===== config.mk =====
export PLATFORM = asap7
export DESIGN_NAME = adc_spi_sampler_flat
export DESIGN_NICKNAME = d
export VERILOG_FILES = /design/src/rtl/adc_pkg.sv /design/src/rtl/adc_spi_sampler_if.sv /design/src/rtl/sync_2ff.sv /design/src/rtl/adc_spi_sampler.sv /design/src/flat_wrapper.sv
export SDC_FILE = /design/constraint.sdc
export NUM_CORES = 1
export LEC_CHECK = 0
export ABC_AREA = 0
export BUFFER_PORTS_ARGS = -buffer_cell BUFx2_ASAP7_75t_R
export CORE_MARGIN = 1
export CORE_UTILIZATION = 45
export CORNER = TC
export DETAILED_ROUTE_END_ITERATION = 7
export HOLD_SLACK_MARGIN = 8.0
export PLACE_DENSITY = 0.7
export SETUP_SLACK_MARGIN = 50.0
export SLEW_MARGIN = 0
export SYNTH_ARGS = -nofsm -noshare
export SYNTH_HDL_FRONTEND = slang
export SYNTH_HIERARCHICAL = 1
export SYNTH_MINIMUM_KEEP_SIZE = 0
export SYNTH_SLANG_ARGS = --single-unit
export TNS_END_PERCENT = 50

===== constraint.sdc =====
# times in ps, capacitances in fF
create_clock -name clk -period 275 [get_ports clk]
set_clock_uncertainty 5 [all_clocks]
set_input_delay 55 -clock clk [delete_from_list [all_inputs] [get_ports clk]]
set_output_delay 55 -clock clk [all_outputs]
set_load 1 [all_outputs]

===== src/rtl/adc_pkg.sv =====
// Shared types and derived constants for the SPI ADC sampler and its consumers.
package adc_pkg;

    localparam int ADC_DATA_BITS = 12;

    typedef enum logic [1:0] {
        IDLE     = 2'd0,
        CS_SETUP = 2'd1,
        SHIFT    = 2'd2,
        CS_HOLD  = 2'd3
    } adc_state_t;

    function automatic int total_bits(input int lead_bits, input int data_bits);
        return lead_bits + data_bits;
    endfunction

    // clk cycles with chip select low: setup + all SCLK periods + hold
    function automatic int conv_cycles(input int clk_div, input int lead_bits, input int data_bits);
        return 2 * clk_div + 2 * clk_div * total_bits(lead_bits, data_bits);
    endfunction

endpackage


===== src/rtl/adc_spi_sampler_if.sv =====
// SPI pins and sample outputs of the ADC sampler bundled as one port.
interface adc_spi_sampler_if import adc_pkg::*; #(
    parameter int DATA_BITS = ADC_DATA_BITS
) ();
    logic                 spi_cs_n;
    logic                 spi_sclk;
    logic                 spi_miso;
    logic [DATA_BITS-1:0] sensor_reading;
    logic                 sample_valid;
    logic                 busy;

    modport master (
        output spi_cs_n, spi_sclk, sensor_reading, sample_valid, busy,
        input  spi_miso
    );

    modport slave (
        input  spi_cs_n, spi_sclk, sensor_reading, sample_valid, busy,
        output spi_miso
    );
endinterface


===== src/rtl/sync_2ff.sv =====
// Two-flop synchronizer for signals arriving asynchronously to clk.
module sync_2ff #(
    parameter int WIDTH = 1
) (
    input  logic             clk,
    input  logic             reset,
    input  logic [WIDTH-1:0] d_i,
    output logic [WIDTH-1:0] q_o
);
    logic [WIDTH-1:0] meta_q;
    logic [WIDTH-1:0] sync_q;

    always_ff @(posedge clk) begin
        if (reset) begin
            meta_q <= '0;
            sync_q <= '0;
        end else begin
            meta_q <= d_i;
            sync_q <= meta_q;
        end
    end

    assign q_o = sync_q;
endmodule


===== src/rtl/adc_spi_sampler.sv =====
// Periodic MCP3201-style SPI conversion engine publishing the latest 12-bit sample.
//
// state    | meaning
// IDLE     | cs_n high, waiting for enable at period_cnt == 0
// CS_SETUP | cs_n low, sclk low for CLK_DIV cycles before the first bit
// SHIFT    | clocking lead + data bits, sampling at the end of each high phase
// CS_HOLD  | cs_n low for CLK_DIV cycles after the last bit, then release
module adc_spi_sampler import adc_pkg::*; #(
    parameter int CLK_DIV       = 4,
    parameter int DATA_BITS     = ADC_DATA_BITS,
    parameter int LEAD_BITS     = 3,
    parameter int SAMPLE_PERIOD = 1000
) (
    input  logic               clk,
    input  logic               reset,
    input  logic               enable,
    adc_spi_sampler_if.master  spi
);
    localparam int TOTAL_BITS  = total_bits(LEAD_BITS, DATA_BITS);
    localparam int CONV_CYCLES = conv_cycles(CLK_DIV, LEAD_BITS, DATA_BITS);
    localparam int HW = $clog2(CLK_DIV);
    localparam int BW = $clog2(TOTAL_BITS);
    localparam int PW = $clog2(SAMPLE_PERIOD);

    localparam logic [HW-1:0] HALF_LAST   = HW'(CLK_DIV - 1);
    localparam logic [BW-1:0] BIT_LAST    = BW'(TOTAL_BITS - 1);
    localparam logic [PW-1:0] PERIOD_LAST = PW'(SAMPLE_PERIOD - 1);

    if (CLK_DIV < 3) begin : g_bad_clk_div
        $error("adc_spi_sampler: CLK_DIV must be >= 3");
    end
    if (SAMPLE_PERIOD < CONV_CYCLES + 1) begin : g_bad_period
        $error("adc_spi_sampler: SAMPLE_PERIOD must be >= CONV_CYCLES+1");
    end
    if (DATA_BITS < 2) begin : g_bad_data_bits
        $error("adc_spi_sampler: DATA_BITS must be >= 2");
    end

    adc_state_t           state_q;
    logic [HW-1:0]        half_cnt_q;
    logic [BW-1:0]        bit_cnt_q;
    logic [PW-1:0]        period_cnt_q;
    logic [PW-1:0]        period_cnt_d;
    logic [DATA_BITS-1:0] shift_q;
    logic [DATA_BITS-1:0] reading_q;
    logic                 cs_n_q;
    logic                 sclk_q;
    logic                 valid_q;
    logic                 busy_q;
    logic                 miso_s;

    sync_2ff #(.WIDTH(1)) u_miso_sync (
        .clk   (clk),
        .reset (reset),
        .d_i   (spi.spi_miso),
        .q_o   (miso_s)
    );

    // Free-running conversion pacing, independent of enable and state
    always_comb begin
        period_cnt_d = period_cnt_q + 1'b1;
        if (period_cnt_q == PERIOD_LAST) begin
            period_cnt_d = '0;
        end
    end

    always_ff @(posedge clk) begin
        if (reset) begin
            period_cnt_q <= '0;
        end else begin
            period_cnt_q <= period_cnt_d;
        end
    end

    always_ff @(posedge clk) begin
        if (reset) begin
            state_q    <= IDLE;
            half_cnt_q <= '0;
            bit_cnt_q  <= '0;
            shift_q    <= '0;
            reading_q  <= '0;
            cs_n_q     <= 1'b1;
            sclk_q     <= 1'b0;
            valid_q    <= 1'b0;
            busy_q     <= 1'b0;
        end else begin
            valid_q <= 1'b0;
            unique case (state_q)
                IDLE: begin
                    if (enable && period_cnt_q == '0) begin
                        state_q    <= CS_SETUP;
                        cs_n_q     <= 1'b0;
                        busy_q     <= 1'b1;
                        half_cnt_q <= HALF_LAST;
                    end
                end
                CS_SETUP: begin
                    if (half_cnt_q == '0) begin
                        state_q    <= SHIFT;
                        sclk_q     <= 1'b1;
                        half_cnt_q <= HALF_LAST;
                        bit_cnt_q  <= BIT_LAST;
                    end else begin
                        half_cnt_q <= half_cnt_q - 1'b1;
                    end
                end
                SHIFT: begin
                    if (half_cnt_q != '0) begin
                        half_cnt_q <= half_cnt_q - 1'b1;
                    end else if (sclk_q) begin
                        // Lead bits simply fall off the top of the register
                        shift_q    <= {shift_q[DATA_BITS-2:0], miso_s};
                        sclk_q     <= 1'b0;
                        half_cnt_q <= HALF_LAST;
                    end else if (bit_cnt_q == '0) begin
                        reading_q  <= shift_q;
                        valid_q    <= 1'b1;
                        state_q    <= CS_HOLD;
                        half_cnt_q <= HALF_LAST;
                    end else begin
                        bit_cnt_q  <= bit_cnt_q - 1'b1;
                        sclk_q     <= 1'b1;
                        half_cnt_q <= HALF_LAST;
                    end
                end
                CS_HOLD: begin
                    if (half_cnt_q == '0) begin
                        state_q <= IDLE;
                        cs_n_q  <= 1'b1;
                        busy_q  <= 1'b0;
                    end else begin
                        half_cnt_q <= half_cnt_q - 1'b1;
                    end
                end
                default: state_q <= IDLE;
            endcase
        end
    end

    assign spi.spi_cs_n       = cs_n_q;
    assign spi.spi_sclk       = sclk_q;
    assign spi.sensor_reading = reading_q;
    assign spi.sample_valid   = valid_q;
    assign spi.busy           = busy_q;
endmodule


===== src/flat_wrapper.sv =====
// flat-port wrapper written by rule: the top's interface ports become plain ports
module adc_spi_sampler_flat import adc_pkg::*;
#(
    parameter int CLK_DIV       = 4,
    parameter int DATA_BITS     = ADC_DATA_BITS,
    parameter int LEAD_BITS     = 3,
    parameter int SAMPLE_PERIOD = 1000
)
  (clk, reset, enable, spi_spi_cs_n, spi_spi_sclk, spi_sensor_reading, spi_sample_valid, spi_busy, spi_spi_miso);
  adc_spi_sampler_if #(.DATA_BITS(DATA_BITS)) spi_i ();
  input  logic clk;
  input  logic reset;
  input  logic enable;
  output wire logic [$bits(spi_i.spi_cs_n)-1:0] spi_spi_cs_n;
  output wire logic [$bits(spi_i.spi_sclk)-1:0] spi_spi_sclk;
  output wire logic [$bits(spi_i.sensor_reading)-1:0] spi_sensor_reading;
  output wire logic [$bits(spi_i.sample_valid)-1:0] spi_sample_valid;
  output wire logic [$bits(spi_i.busy)-1:0] spi_busy;
  input wire logic [$bits(spi_i.spi_miso)-1:0] spi_spi_miso;
  assign spi_spi_cs_n = spi_i.spi_cs_n;
  assign spi_spi_sclk = spi_i.spi_sclk;
  assign spi_sensor_reading = spi_i.sensor_reading;
  assign spi_sample_valid = spi_i.sample_valid;
  assign spi_busy = spi_i.busy;
  assign spi_i.spi_miso = spi_spi_miso;
  adc_spi_sampler #(.CLK_DIV(CLK_DIV), .DATA_BITS(DATA_BITS), .LEAD_BITS(LEAD_BITS), .SAMPLE_PERIOD(SAMPLE_PERIOD)) u_core (.clk(clk), .reset(reset), .enable(enable), .spi(spi_i));
endmodule

; ---- Word level (Yosys, flattened, before mapping)
; Index checks and enable logic that the tools add are counted.
[totals]
romBits = 0
inputBits = 4
output_inout_bits = 16
mem_bits_rw = 0
elab_cells = 75
mem_count = 0
latch_bits = 0
regBits = 48
[op_classes]
div_mod_pow = 0
muxes = 28
addsub = 3
order_cmp = 0
n_eq_ne = 12
n_mul = 0
n_shift = 0
n_bitwise = 3
reduce_logical = 17
[ops]
columns = cell, n
row1 = $mux 2, 10
row2 = $mux 4, 4
row3 = $pmux 2 s4, 2
row4 = $add 10x1->10 const B, 1
row5 = $eq 10x10->1 const B, 1
row6 = $logic_not 10->1, 1
row7 = $reduce_and 3->1, 3
row8 = $mux 1, 8
row9 = $ne 2x1->1 const B, 4
row10 = $ne 2x2->1 const B, 4
row11 = $pmux 4 s2, 1
row12 = $pmux 1 s2, 3
row13 = $reduce_and 6->1, 1
row14 = $reduce_bool 2->1, 3
row15 = $reduce_and 5->1, 1
row16 = $eq 2x2->1 const B, 2
row17 = $logic_not 2->1, 2
row18 = $logic_not 4->1, 1
row19 = $reduce_and 4->1, 1
row20 = $reduce_or 4->1, 1
row21 = $sub 4x1->4 const B, 1
row22 = $not 1->1, 3
row23 = $eq 2x1->1 const B, 1
row24 = $reduce_and 2->1, 1
row25 = 3 further kinds, 3

; ---- Longest topological paths before layout
; Gate-level depths: netlist of run 1.
[logic_depth]
word_depth = 5
ltp_mapped = 7
depth_no_buf = 5

; ---- Cells and area by module
; The synthesis of run 1 kept the hierarchy.
[modules_own_cells]
columns = mod, area_each_um2, cells_per_inst, seq_area_each_um2, n_inst
row1 = adc_spi_sampler, 28.562, 217, 13.414, 1
row2 = sync_2ff, 0.919, 6, 0.583, 1

; ---- Worst setup path after synthesis of run 1
; Ideal clock, no wire load.
[synth_timing]
path_kind = register to register
start = register u_core.period_cnt_q[3]
end = register u_core.period_cnt_q[9]
path_stages_with_launch = 6
arrival_time_ps = 233.8
slack_ps = 20.4
path_buffers = 0
setup_time_ps = 15.8
synth_period_minus_slack_ps = 254.6
required_ps = 254.2
cell_sequence = DFFHQNx1 -> OR5x1 -> OR3x1 -> OR3x1 -> XNOR2x1 -> AND2x4
[synth_via]
elab_chain_len = 2
word_cells_on_any_way = 3
cone_classes = add/sub: 1 / eq/ne: 1 / reduce/logical: 1
[synth_rtl]
columns = item, line_no
row1 = start: declaration, adc_spi_sampler.sv:42  ; logic [PW-1:0] period_cnt_q;
row2 = start signal: assignment, adc_spi_sampler.sv:71  ; period_cnt_q <= period_cnt_d;
row3 = branches (longest 2 deep; another with $add 10x1->10), n/a
; Parallel ways; which one is timed is not known.
; A chain may end at the register's enable or synchronous reset.

; ---- Worst setup path after layout of run 1
[layout_timing]
start = register u_core.period_cnt_q[4]
end = register u_core.period_cnt_q[9]
; Same word-level chain as after synthesis.

==> results of run 1 <==
worst register-to-register path: stages, from the launching register on:
cell,delay [ps]
DFFHQNx1,68
OR5x1,54
OR3x1,38
OR3x1,38
XNOR2x1,16
AND2x4,21
metrics by stage:
| stage | setup WS, ps | instances | total power [W] | utilization (%) |
|---|---|---|---|---|
| finish | 28.36 | 333 | 0.0005195 | 58.25 |
| CTS | 28.14 | 317 | 0.0004901 | 55.06 |
| global route | 23.35 | 333 | 0.0005349 | 58.25 |
| floorplan | 20.39 | 223 | 0.0003613 | - |
| global placement | 24.58 | 300 | 0.0003788 | 52.16 |
| detailed placement | 22.69 | 300 | 0.0003788 | 52.16 |
cell usage after synthesis:
library cell and n:
BUFx2 7, BUFx3 2, AND2x2 8, AND5x1 1
OA21x2 7, AOI211x1 1, AND2x4 2, OR4x1 3
OAI21x1 3, OA211x2 25, AND4x1 5, XOR2x2 1
NOR3x1 1, INVx1 32, BUFx4f 1, INVx2 2
OR2x2 5, AND3x1 13, AOI21x1 4, OR3x1 8
OR5x1 2, DFFHQNx1 48, NOR2x1 5, NAND2x1 35
XNOR2x1 1, AO32x1 1
routing by layer:
layer	vias to the layer above	global-route usage, %
M1	841	-
M7	-	0
M4	16	2.149
M6	0	0
M5	0	2.071
M3	100	10.38
M2	1072	13.03
path summary, 6_finish.rpt:
check / slack [ps] / cells after the start / endpoint
max: 28 / 5 / u_core/period_cnt_q[9]
min: 17 / 2 / u_core/spi.spi_sclk
max reg2reg: 28 / 5 / u_core/period_cnt_q[9]
min reg2reg: 44 / 1 / u_core/u_miso_sync/q_o
report_power, final:
part,switching (W),internal (W),total [W],leakage (nW)
combinational,0.0000680,0.0000858,0.000154,26.7
sequential,0.0000149,0.000239,0.000254,10.6
clock,0.0000684,0.0000431,0.000111,0.938
cells by family after synthesis:
family / Yosys count / synth area share [%]
compound gates: 41 / 16.07
simple gates: 88 / 27.45
buf+inv: 44 / 7.864
xor+xnor: 2 / 1.137
flops: 48 / 47.48
flip-flops by register name, summed over array words and instances (netlist names), 2 cells and up:
register                   count
u_core/half_cnt_q              2
u_core/state_q                 2
u_core/shift_q                12
u_core/bit_cnt_q               4
u_core/spi.sensor_reading     12
u_core/period_cnt_q           10
layout make-up:
class                      count  area, µm²  share of cell area (%)
timing repair buffer          54      4.826                   13.15
tap                           58      1.691                   4.609
clock inverter                 1     0.1166                  0.3178
sequential                    48      14.01                   38.18
clock buffer                   7     0.6853                   1.867
inverter                      34      1.516                   4.132
multi-input combinational    131      13.85                   37.74
repair_timing:
item | in CTS | in global routing
hold buffers | 1 | 0
hold endpoints to repair | 1 | 0
endpoints found under the setup margin | 36 | 43
gates resized for setup | 2 | 17
pin swaps | 15 | 6
setup buffers | 8 | 13
cloned | 0 | 3
==> summary.txt, run 1 <==
OUTCOME
-------------------------------------------------------------------------------------------
Run status ................................................................... finished, final reports clean

WORST SETUP PATH
-------------------------------------------------------------------------------------------
Signal arrival time at the worst endpoint ....................................       291 ps
Startpoint class of the critical path ........................................         flop
Cell family with most CP delay ............................................... simple AND/OR/NAND/NOR gates
Largest driver fanout on the critical path ...................................            4
Launch point of the worst reg-to-reg path .................................... u_core/period_cnt_q[4]
Required arrival time at the worst endpoint ..................................       320 ps
Class of the most critical setup path ........................................      reg2reg
Critical path launch point ................................................... u_core/period_cnt_q[4]
Most common cell type on the critical path ...................................        OR3x1
Slowest cell on the critical path ............................................     DFFHQNx1
Bufs and invs on worst path ..................................................            0
Worst-path cell chain ........................................................ OR5x1 > OR3x1 > OR3x1 > XNOR2x1 > AND2x4
Crit end category ............................................................         flop
Largest stage delay on the critical path .....................................        68 ps

MIN PATH
-------------------------------------------------------------------------------------------
Class of the worst hold path .................................................       in2reg
Beginning of the worst hold path .............................................        reset

CLOCKING
-------------------------------------------------------------------------------------------
Clock buffers created by TritonCTS ...........................................            5
Clock Latency Late Sink ......................................................        58 ps
Max clock buf depth ..........................................................            2
Register clock-pin slew on the reported worst setup and hold paths ...........        44 ps
TritonCTS Sinks ..............................................................           48
CTS tree .....................................................................        built
Clock root buffer ............................................................        BUFx2
Clock H-tree levels ..........................................................            2

GLOBAL ROUTING
-------------------------------------------------------------------------------------------
All-layer global routing usage ...............................................       5.623%
Global-route congestion overflow total .......................................            0
Via count of the first global-routing pass ...................................         1712
Pin count of the biggest net entering global routing .........................           35
Wire length of the first global-routing pass .................................       740 µm

YOSYS
-------------------------------------------------------------------------------------------
Total number of yosys warnings ...............................................           34
Number of synthesized register bits ..........................................           48
Cell count after synthesis ...................................................          223
Yosys top cell area share ....................................................       47.48%
Largest cells by area after synthesis ........................................ DFFHQNx1, NAND2x1, OA211x2
Post-synthesis cell type with the largest combined area ......................     DFFHQNx1
Number of library cell types mapped by synthesis .............................           26
Post-Syn Area ................................................................    29.48 µm²
Seq/Total Area, Yosys ........................................................       47.48%
Number of nets produced by synthesis .........................................          227
Mean instance size in the synthesized netlist ................................   0.1322 µm²

PLACED DESIGN
-------------------------------------------------------------------------------------------
Port Buffers .................................................................           19
GPL Wtd Cong .................................................................       0.5664
Placed cell area .............................................................    32.86 µm²
Placed wire-length estimate ..................................................     287.5 µm

FINAL LAYOUT
-------------------------------------------------------------------------------------------
Post-route cell area .........................................................    36.70 µm²
Leading cell type in the layout, fill and taps excluded ......................     DFFHQNx1
Area delta synth->final ......................................................       24.48%
Share of post-route cells with drive strength above 1 ........................       44.36%
Number of filler cells placed in the layout ..................................          331
Number of nets in the final layout ...........................................          278
Antenna fix cells ............................................................            0
Top library cells by usage in the layout, fill and taps aside ................ DFFHQNx1, INVx1, NAND2x1, BUFx3, OA211x2

DIE
-------------------------------------------------------------------------------------------
Overall die height ...........................................................     10.09 µm
Die extent in x ..............................................................     10.09 µm
# rows .......................................................................           29
Top Ports ....................................................................           20
Die Area .....................................................................    101.9 µm²
Initial standard-cell utilization of the core ................................       46.80%
Total core area ..............................................................    63.00 µm²

TIMING
-------------------------------------------------------------------------------------------
Setup repair after global routing missed its margin ..........................          yes
Hold Violations, Final .......................................................            0
Final total negative setup slack .............................................         0 ps
Slew of the pin with the lowest slew margin ..................................     72.57 ps
Final period utilization .....................................................       89.69%
Achievable frequency .........................................................     4055 MHz
Max-Slew Margin vs Limit .....................................................       77.32%
Worst slack on hold paths ....................................................     16.93 ps
Max Transition Viols Final ...................................................            0
Count of endpoints failing setup in the final report .........................            0
Final critical-path required period ..........................................     246.6 ps

ROUTE
-------------------------------------------------------------------------------------------
M2 wire length ...............................................................       198 µm
Amount of wire on M3 after detailed routing ..................................       231 µm
Length of the first detailed-routing pass in iterations ......................            4
Post-detailed-routing wire length ............................................       484 µm
Wire length per cell after detailed routing ..................................     1.453 µm
Post-detailed-route DRC marker count .........................................            0
Via density per instance .....................................................        6.093
Highest signal layer in the routed design ....................................           M5
Detail Route Antenna Nets ....................................................            0
Via count ....................................................................         2029
Routed length on M4 ..........................................................        41 µm
Number of design-rule violations left by the first detailed-router iteration .           42

POWER
-------------------------------------------------------------------------------------------
Largest vdd supply drop ......................................................      3271 µV
Cell Pwr Density ............................................................. 14160 mW/mm²
Standby leakage power ........................................................     38.28 nW

JOB
-------------------------------------------------------------------------------------------
MaxCap Viol Count ............................................................            0

(Power assumes the default switching activity.)
==> run 2, diff against run 1 <==
--- a/config.mk
+++ b/config.mk
@@ -12,7 +12,7 @@
 export CORNER = TC
 export DETAILED_ROUTE_END_ITERATION = 7
 export HOLD_SLACK_MARGIN = 8.0
-export PLACE_DENSITY = 0.7
+export PLACE_DENSITY = 0.69
 export SETUP_SLACK_MARGIN = 50.0
 export SLEW_MARGIN = 0
 export SYNTH_ARGS = -nofsm -noshare
==> summary.txt, run 2 (same netlist as run 1, synthesis figures left out) <==
CLOCKING
-------------------------------------------------------------------------------------------
Clock buffers created by TritonCTS ...........................................            5
CTS tree .....................................................................        built
TritonCTS Sinks ..............................................................           48
Max clock buf depth ..........................................................            2
Clock Latency Late Sink ......................................................        58 ps
Clock root buffer ............................................................        BUFx2
Register clock-pin slew on the reported worst setup and hold paths ...........        46 ps
Clock H-tree levels ..........................................................            2

ROUTE
-------------------------------------------------------------------------------------------
Wire length per cell after detailed routing ..................................     1.470 µm
Via count ....................................................................         2021
Detail Route Antenna Nets ....................................................            0
Length of the first detailed-routing pass in iterations ......................            2
Post-detailed-routing wire length ............................................       488 µm
Post-detailed-route DRC marker count .........................................            0
Number of design-rule violations left by the first detailed-router iteration .           39
Via density per instance .....................................................        6.087

DIE
-------------------------------------------------------------------------------------------
Die extent in x ..............................................................     10.09 µm
Total core area ..............................................................    63.00 µm²
Initial standard-cell utilization of the core ................................       46.80%
Overall die height ...........................................................     10.09 µm
# rows .......................................................................           29
Top Ports ....................................................................           20
Die Area .....................................................................    101.9 µm²

TIMING
-------------------------------------------------------------------------------------------
Hold Violations, Final .......................................................            0
Worst slack on hold paths ....................................................     20.51 ps
Final worst setup slack ......................................................     26.70 ps
Max-Slew Margin vs Limit .....................................................       70.59%
Final period utilization .....................................................       90.29%
Count of endpoints failing setup in the final report .........................            0
Achievable frequency .........................................................     4027 MHz
Setup repair after global routing missed its margin ..........................          yes
Max Transition Viols Final ...................................................            0
Final total negative setup slack .............................................         0 ps
Slew of the pin with the lowest slew margin ..................................     94.12 ps
Final critical-path required period ..........................................     248.3 ps

GLOBAL ROUTING
-------------------------------------------------------------------------------------------
Wire length of the first global-routing pass .................................       820 µm
Pin count of the biggest net entering global routing .........................           17
All-layer global routing usage ...............................................       6.212%
Via count of the first global-routing pass ...................................         1853
Global-route congestion overflow total .......................................            0

FINAL LAYOUT
-------------------------------------------------------------------------------------------
Share of post-route cells with drive strength above 1 ........................       43.07%
Leading cell type in the layout, fill and taps excluded ......................     DFFHQNx1
Post-route cell area .........................................................    36.71 µm²
Number of nets in the final layout ...........................................          277
Area delta synth->final ......................................................       24.53%
Top library cells by usage in the layout, fill and taps aside ................ DFFHQNx1, NAND2x1, INVx1, BUFx3
Share of the core filled with cells ..........................................       58.27%
Antenna fix cells ............................................................            0

PLACED DESIGN
-------------------------------------------------------------------------------------------
Placed cell area .............................................................    32.83 µm²
Port Buffers .................................................................           19
GPL Wtd Cong .................................................................       0.5114
Setup Slack @ Placement ......................................................     21.91 ps
Placed wire-length estimate ..................................................     300.3 µm

WORST SETUP PATH
-------------------------------------------------------------------------------------------
Crit end category ............................................................         flop
Signal arrival time at the worst endpoint ....................................       295 ps
Largest driver fanout on the critical path ...................................            5
Bufs and invs on worst path ..................................................            0
Largest stage delay on the critical path .....................................        74 ps
Worst-path cell chain ........................................................ OR5x1 > OR3x1 > OR3x1 > XNOR2x1 > AND2x4
End of the worst register-to-register path ................................... u_core/period_cnt_q[9]
Class of the most critical setup path ........................................      reg2reg
Instance count on the critical path ..........................................            5
Launch point of the worst reg-to-reg path .................................... u_core/period_cnt_q[3]
Endpoint of the worst setup timing path ...................................... u_core/period_cnt_q[9]
Critical path launch point ................................................... u_core/period_cnt_q[3]
Most common cell type on the critical path ...................................        OR3x1
Register-to-register setup slack .............................................        27 ps
Startpoint class of the critical path ........................................         flop
Cell family with most CP delay ............................................... simple AND/OR/NAND/NOR gates
Required arrival time at the worst endpoint ..................................       322 ps
Depth of the worst register-to-register path .................................            5
Slowest cell on the critical path ............................................     DFFHQNx1

POWER
-------------------------------------------------------------------------------------------
Standby leakage power ........................................................     37.66 nW
Largest vdd supply drop ......................................................      3946 µV
Cell Pwr Density ............................................................. 15410 mW/mm²

MIN PATH
-------------------------------------------------------------------------------------------
Worst hold path cell count ...................................................            3
Class of the worst hold path .................................................       in2reg

OUTCOME
-------------------------------------------------------------------------------------------
Run status ................................................................... finished, final reports clean

JOB
-------------------------------------------------------------------------------------------
MaxCap Viol Count ............................................................            0

## run 2: changes by cell type in the layout (fill, tap and decap cells not counted), moves of 2 or more
cell and change:
BUFx24 +2, NAND2x1 +3, BUFx4f -2, NAND2x2 -3
## run 2: layer usage
| layer | GRT usage, % | routed length, µm |
|---|---|---|
| M7 | 0 | 0 |
| M6 | 0 | 0 |
| M5 | 1.860 | 13 |
| M4 | 2.230 | 32 |
| M3 | 12.04 | 234 |
| M2 | 14.24 | 207 |
## run 2: worst min path at each step
stage,start,endpoint
floorplan,u_core/u_miso_sync/meta_q,u_core/u_miso_sync/q_o
global placement,u_core/u_miso_sync/meta_q,u_core/u_miso_sync/q_o
detailed placement,u_core/u_miso_sync/meta_q,u_core/u_miso_sync/q_o
CTS,spi_spi_miso,u_core/u_miso_sync/meta_q
global route,spi_spi_miso,u_core/u_miso_sync/meta_q
finish,spi_spi_miso,u_core/u_miso_sync/meta_q
## run 2: power by group
| part | switching, W | internal, W | total (W) |
|---|---|---|---|
| Clock | 0.0000718 | 0.0000930 | 0.000165 |
| Combinational | 0.0000708 | 0.0000792 | 0.000150 |
| Sequential | 0.0000117 | 0.000239 | 0.000251 |
| Total | 0.000154 | 0.000411 | 0.000566 |
## run 2: what timing repair did
action,in CTS,in global routing
setup buffers,14,7
pin swaps,9,16
endpoints found under the hold margin,1,0
resized for setup,8,3
gates cloned,3,0
hold buffers,1,0
setup endpoints to repair,42,36
## run 2: worst min-delay path, cell delays in order
cell	delay, ps
BUFx2	15
BUFx2	18
AND2x4	18
## run 2: metrics by stage
| step | power [W] | std cells |
|---|---|---|
| 2_1_floorplan | 0.0003613 | 223 |
| 3_3_place_gp | 0.0003787 | 299 |
| 3_5_place_dp | 0.0003794 | 299 |
| 4_1_cts | 0.0005640 | 325 |
| 5_1_grt | 0.0005809 | 332 |
| 6_report | 0.0005656 | 332 |
## run 2: area by class of cell
type / count / area, µm²
well taps: 58 / 1.691
repair buffers: 52 / 4.432
clock buffers: 7 / 1.239
fillers: 345 / 26.29
inverters: 34 / 1.516
flip-flops and latches: 48 / 14.00
multi-input cells: 132 / 13.73
clock inverters: 1 / 0.1021
==> run 3, diff against run 2 <==
--- a/config.mk
+++ b/config.mk
@@ -7,6 +7,7 @@
 export LEC_CHECK = 0
 export ABC_AREA = 0
 export BUFFER_PORTS_ARGS = -buffer_cell BUFx2_ASAP7_75t_R
+export CORE_ASPECT_RATIO = 1.4
 export CORE_MARGIN = 1
 export CORE_UTILIZATION = 45
 export CORNER = TC
==> summary.txt, run 3 (same netlist as run 1, synthesis figures left out) <==
OUTCOME
-------------------------------------------------------------------------------------------
Run status ................................................................... finished, final reports clean

TIMING
-------------------------------------------------------------------------------------------
Max Transition Viols Final ...................................................            0
Setup repair after global routing missed its margin ..........................          yes
Final total negative setup slack .............................................         0 ps
Count of endpoints failing setup in the final report .........................            0
Achievable frequency .........................................................     3987 MHz
Final critical-path required period ..........................................     250.8 ps
Max-Slew Margin vs Limit .....................................................       79.28%
Final period utilization .....................................................       91.21%
Hold Violations, Final .......................................................            0
Slew of the pin with the lowest slew margin ..................................     66.31 ps

DIE
-------------------------------------------------------------------------------------------
Initial standard-cell utilization of the core ................................       45.85%
Die extent in x ..............................................................     8.840 µm
Overall die height ...........................................................     11.58 µm
Die Area .....................................................................    102.3 µm²
# rows .......................................................................           35
Total core area ..............................................................    64.30 µm²
Top Ports ....................................................................           20

GLOBAL ROUTING
-------------------------------------------------------------------------------------------
All-layer global routing usage ...............................................       6.190%
Pin count of the biggest net entering global routing .........................           29
Global Route M4 Usage ........................................................       1.989%
Wire length of the first global-routing pass .................................       837 µm
Via count of the first global-routing pass ...................................         1989
Global routing's busiest layer ...............................................           M3
Global-route congestion overflow total .......................................            0
M2 Resource Use GR ...........................................................       11.44%
M3 GRT Util ..................................................................       14.50%

CLOCKING
-------------------------------------------------------------------------------------------
Max clock buf depth ..........................................................            2
Clock root buffer ............................................................        BUFx2
CTS tree .....................................................................        built
TritonCTS Sinks ..............................................................           48
Clock H-tree levels ..........................................................            2
Clock Latency Late Sink ......................................................        58 ps
Clock buffers created by TritonCTS ...........................................            5
Register clock-pin slew on the reported worst setup and hold paths ...........        44 ps

WORST SETUP PATH
-------------------------------------------------------------------------------------------
Slowest cell on the critical path ............................................     DFFHQNx1
Largest stage delay on the critical path .....................................        66 ps
Crit end category ............................................................         flop
Signal arrival time at the worst endpoint ....................................       291 ps
Startpoint class of the critical path ........................................         flop
Most common cell type on the critical path ...................................        OR3x1
Largest driver fanout on the critical path ...................................            4
Register-to-register setup slack .............................................        24 ps
End of the worst register-to-register path ................................... u_core/period_cnt_q[9]
Depth of the worst register-to-register path .................................            5
Worst-path cell chain ........................................................ OR5x1 > OR3x1 > OR3x1 > XNOR2x1 > AND2x4
Required arrival time at the worst endpoint ..................................       316 ps
Launch point of the worst reg-to-reg path .................................... u_core/period_cnt_q[1]
Class of the most critical setup path ........................................      reg2reg

MIN PATH
-------------------------------------------------------------------------------------------
Worst hold path cell count ...................................................            3
Class of the worst hold path .................................................       in2reg
Beginning of the worst hold path .............................................        reset
Worst Hold End ............................................................... u_core/spi.spi_sclk

ROUTE
-------------------------------------------------------------------------------------------
Post-detailed-route DRC marker count .........................................            0
Post-detailed-routing wire length ............................................       493 µm
Via density per instance .....................................................        5.774
Length of the first detailed-routing pass in iterations ......................            4
Detail Route Antenna Nets ....................................................            0
Number of design-rule violations left by the first detailed-router iteration .           47
Via count ....................................................................         1992
Wire length per cell after detailed routing ..................................     1.429 µm

POWER
-------------------------------------------------------------------------------------------
Switching fraction of total power ............................................       27.95%
Proportion of power drawn by the clock network ...............................        26.0%
Largest vdd supply drop ......................................................      3025 µV
Sequential group share of total power ........................................        47.0%
Switching power summed over all nets .........................................  0.0001504 W
Standby leakage power ........................................................     37.61 nW
Share of total power in combinational logic ..................................        27.1%
Cell Pwr Density ............................................................. 14630 mW/mm²
Internal power summed over all cells .........................................  0.0003876 W

JOB
-------------------------------------------------------------------------------------------
MaxCap Viol Count ............................................................            0

FINAL LAYOUT
-------------------------------------------------------------------------------------------
Number of filler cells placed in the layout ..................................          349
Antenna fix cells ............................................................            0
Share of post-route cells with drive strength above 1 ........................       42.91%
Multi-input gate area ........................................................    13.53 µm²
Number of nets in the final layout ...........................................          278
Top library cells by usage in the layout, fill and taps aside ................ DFFHQNx1, NAND2x1, INVx1, BUFx3, BUFx2
Area taken by flip-flops and latches .........................................    14.01 µm²
Area delta synth->final ......................................................       24.78%
Leading cell type in the layout, fill and taps excluded ......................     DFFHQNx1
Share of the core filled with cells ..........................................       57.21%

PLACED DESIGN
-------------------------------------------------------------------------------------------
Placed wire-length estimate ..................................................     307.4 µm
GPL Wtd Cong .................................................................       0.4951
Port Buffers .................................................................           19

[run 3: cell types whose count changed in the layout (fill, tap and decap cells not counted), sizes merged]
| cell | before | now |
|---|---|---|
| BUF | 59 | 60 |
[run 3: timing repair]
action / CTS / global route
gates resized for setup: 9 / 1
pin swaps: 10 / 6
setup endpoints to repair: 43 / 35
hold endpoints to repair: 3 / 0
setup buffers: 20 / 4
hold buffers: 2 / 0
cloned: 3 / 0
[run 3: power groups by stage]
stage          registers (W)  logic [W]  clock network [W]
2_1_floorplan       0.000263  0.0000981                  0
6_report            0.000253   0.000146           0.000140
5_1_grt             0.000254   0.000153           0.000146
3_5_place_dp        0.000266   0.000110                  0
4_1_cts             0.000252   0.000141           0.000141
3_3_place_gp        0.000266   0.000110                  0
[run 3: layer usage]
| metal | vias up | wire (µm) |
|---|---|---|
| M4 | 14 | 26 |
| M7 | - | 0 |
| M3 | 66 | 276 |
| M6 | 0 | 0 |
| M1 | 842 | - |
| M5 | 0 | 11 |
| M2 | 1070 | 179 |
[run 3: worst max-delay path, delay by kind of cell (launching register included)]
family,cells,cell delay (ps)
flops,1,66
simple gates,4,152
xor+xnor,1,16
[run 3: layout make-up]
class	count	area share, %
Clock buffer	7	2.735
Inverter	34	4.162
Clock inverter	1	0.1982
Timing Repair Buffer	53	12.49
Multi-Input combinational cell	132	36.78
Tap cell	70	5.549
Sequential cell	48	38.09
[run 3: per-stage QoR]
step / instances / hold WS, ps / instance area [µm²] / power [W] / worst slack, ps
3_5_place_dp: 308 / 44.69 / 32.92 / 0.0003767 / 17.57
4_1_cts: 341 / 19.86 / 36.38 / 0.0005342 / 23.58
3_3_place_gp: 308 / 44.03 / 32.92 / 0.0003763 / 20.19
6_report: 345 / 21.10 / 36.79 / 0.0005381 / 24.17
2_1_floorplan: 223 / 42.69 / 29.96 / 0.0003613 / 20.39
5_1_grt: 345 / 16.81 / 36.79 / 0.0005532 / 15.88
[run 3: worst max path at each step]
stage | start | slack [ps] | to
final | u_core/period_cnt_q[1] | 24 | u_core/period_cnt_q[9]
after floorplan | u_core/period_cnt_q[3] | 20 | u_core/period_cnt_q[9]
after global routing | u_core/period_cnt_q[1] | 16 | u_core/period_cnt_q[9]
after global placement | u_core/period_cnt_q[0] | 20 | u_core/period_cnt_q[9]
after CTS | u_core/period_cnt_q[1] | 24 | u_core/period_cnt_q[9]
after detailed placement | u_core/period_cnt_q[0] | 18 | u_core/period_cnt_q[9]
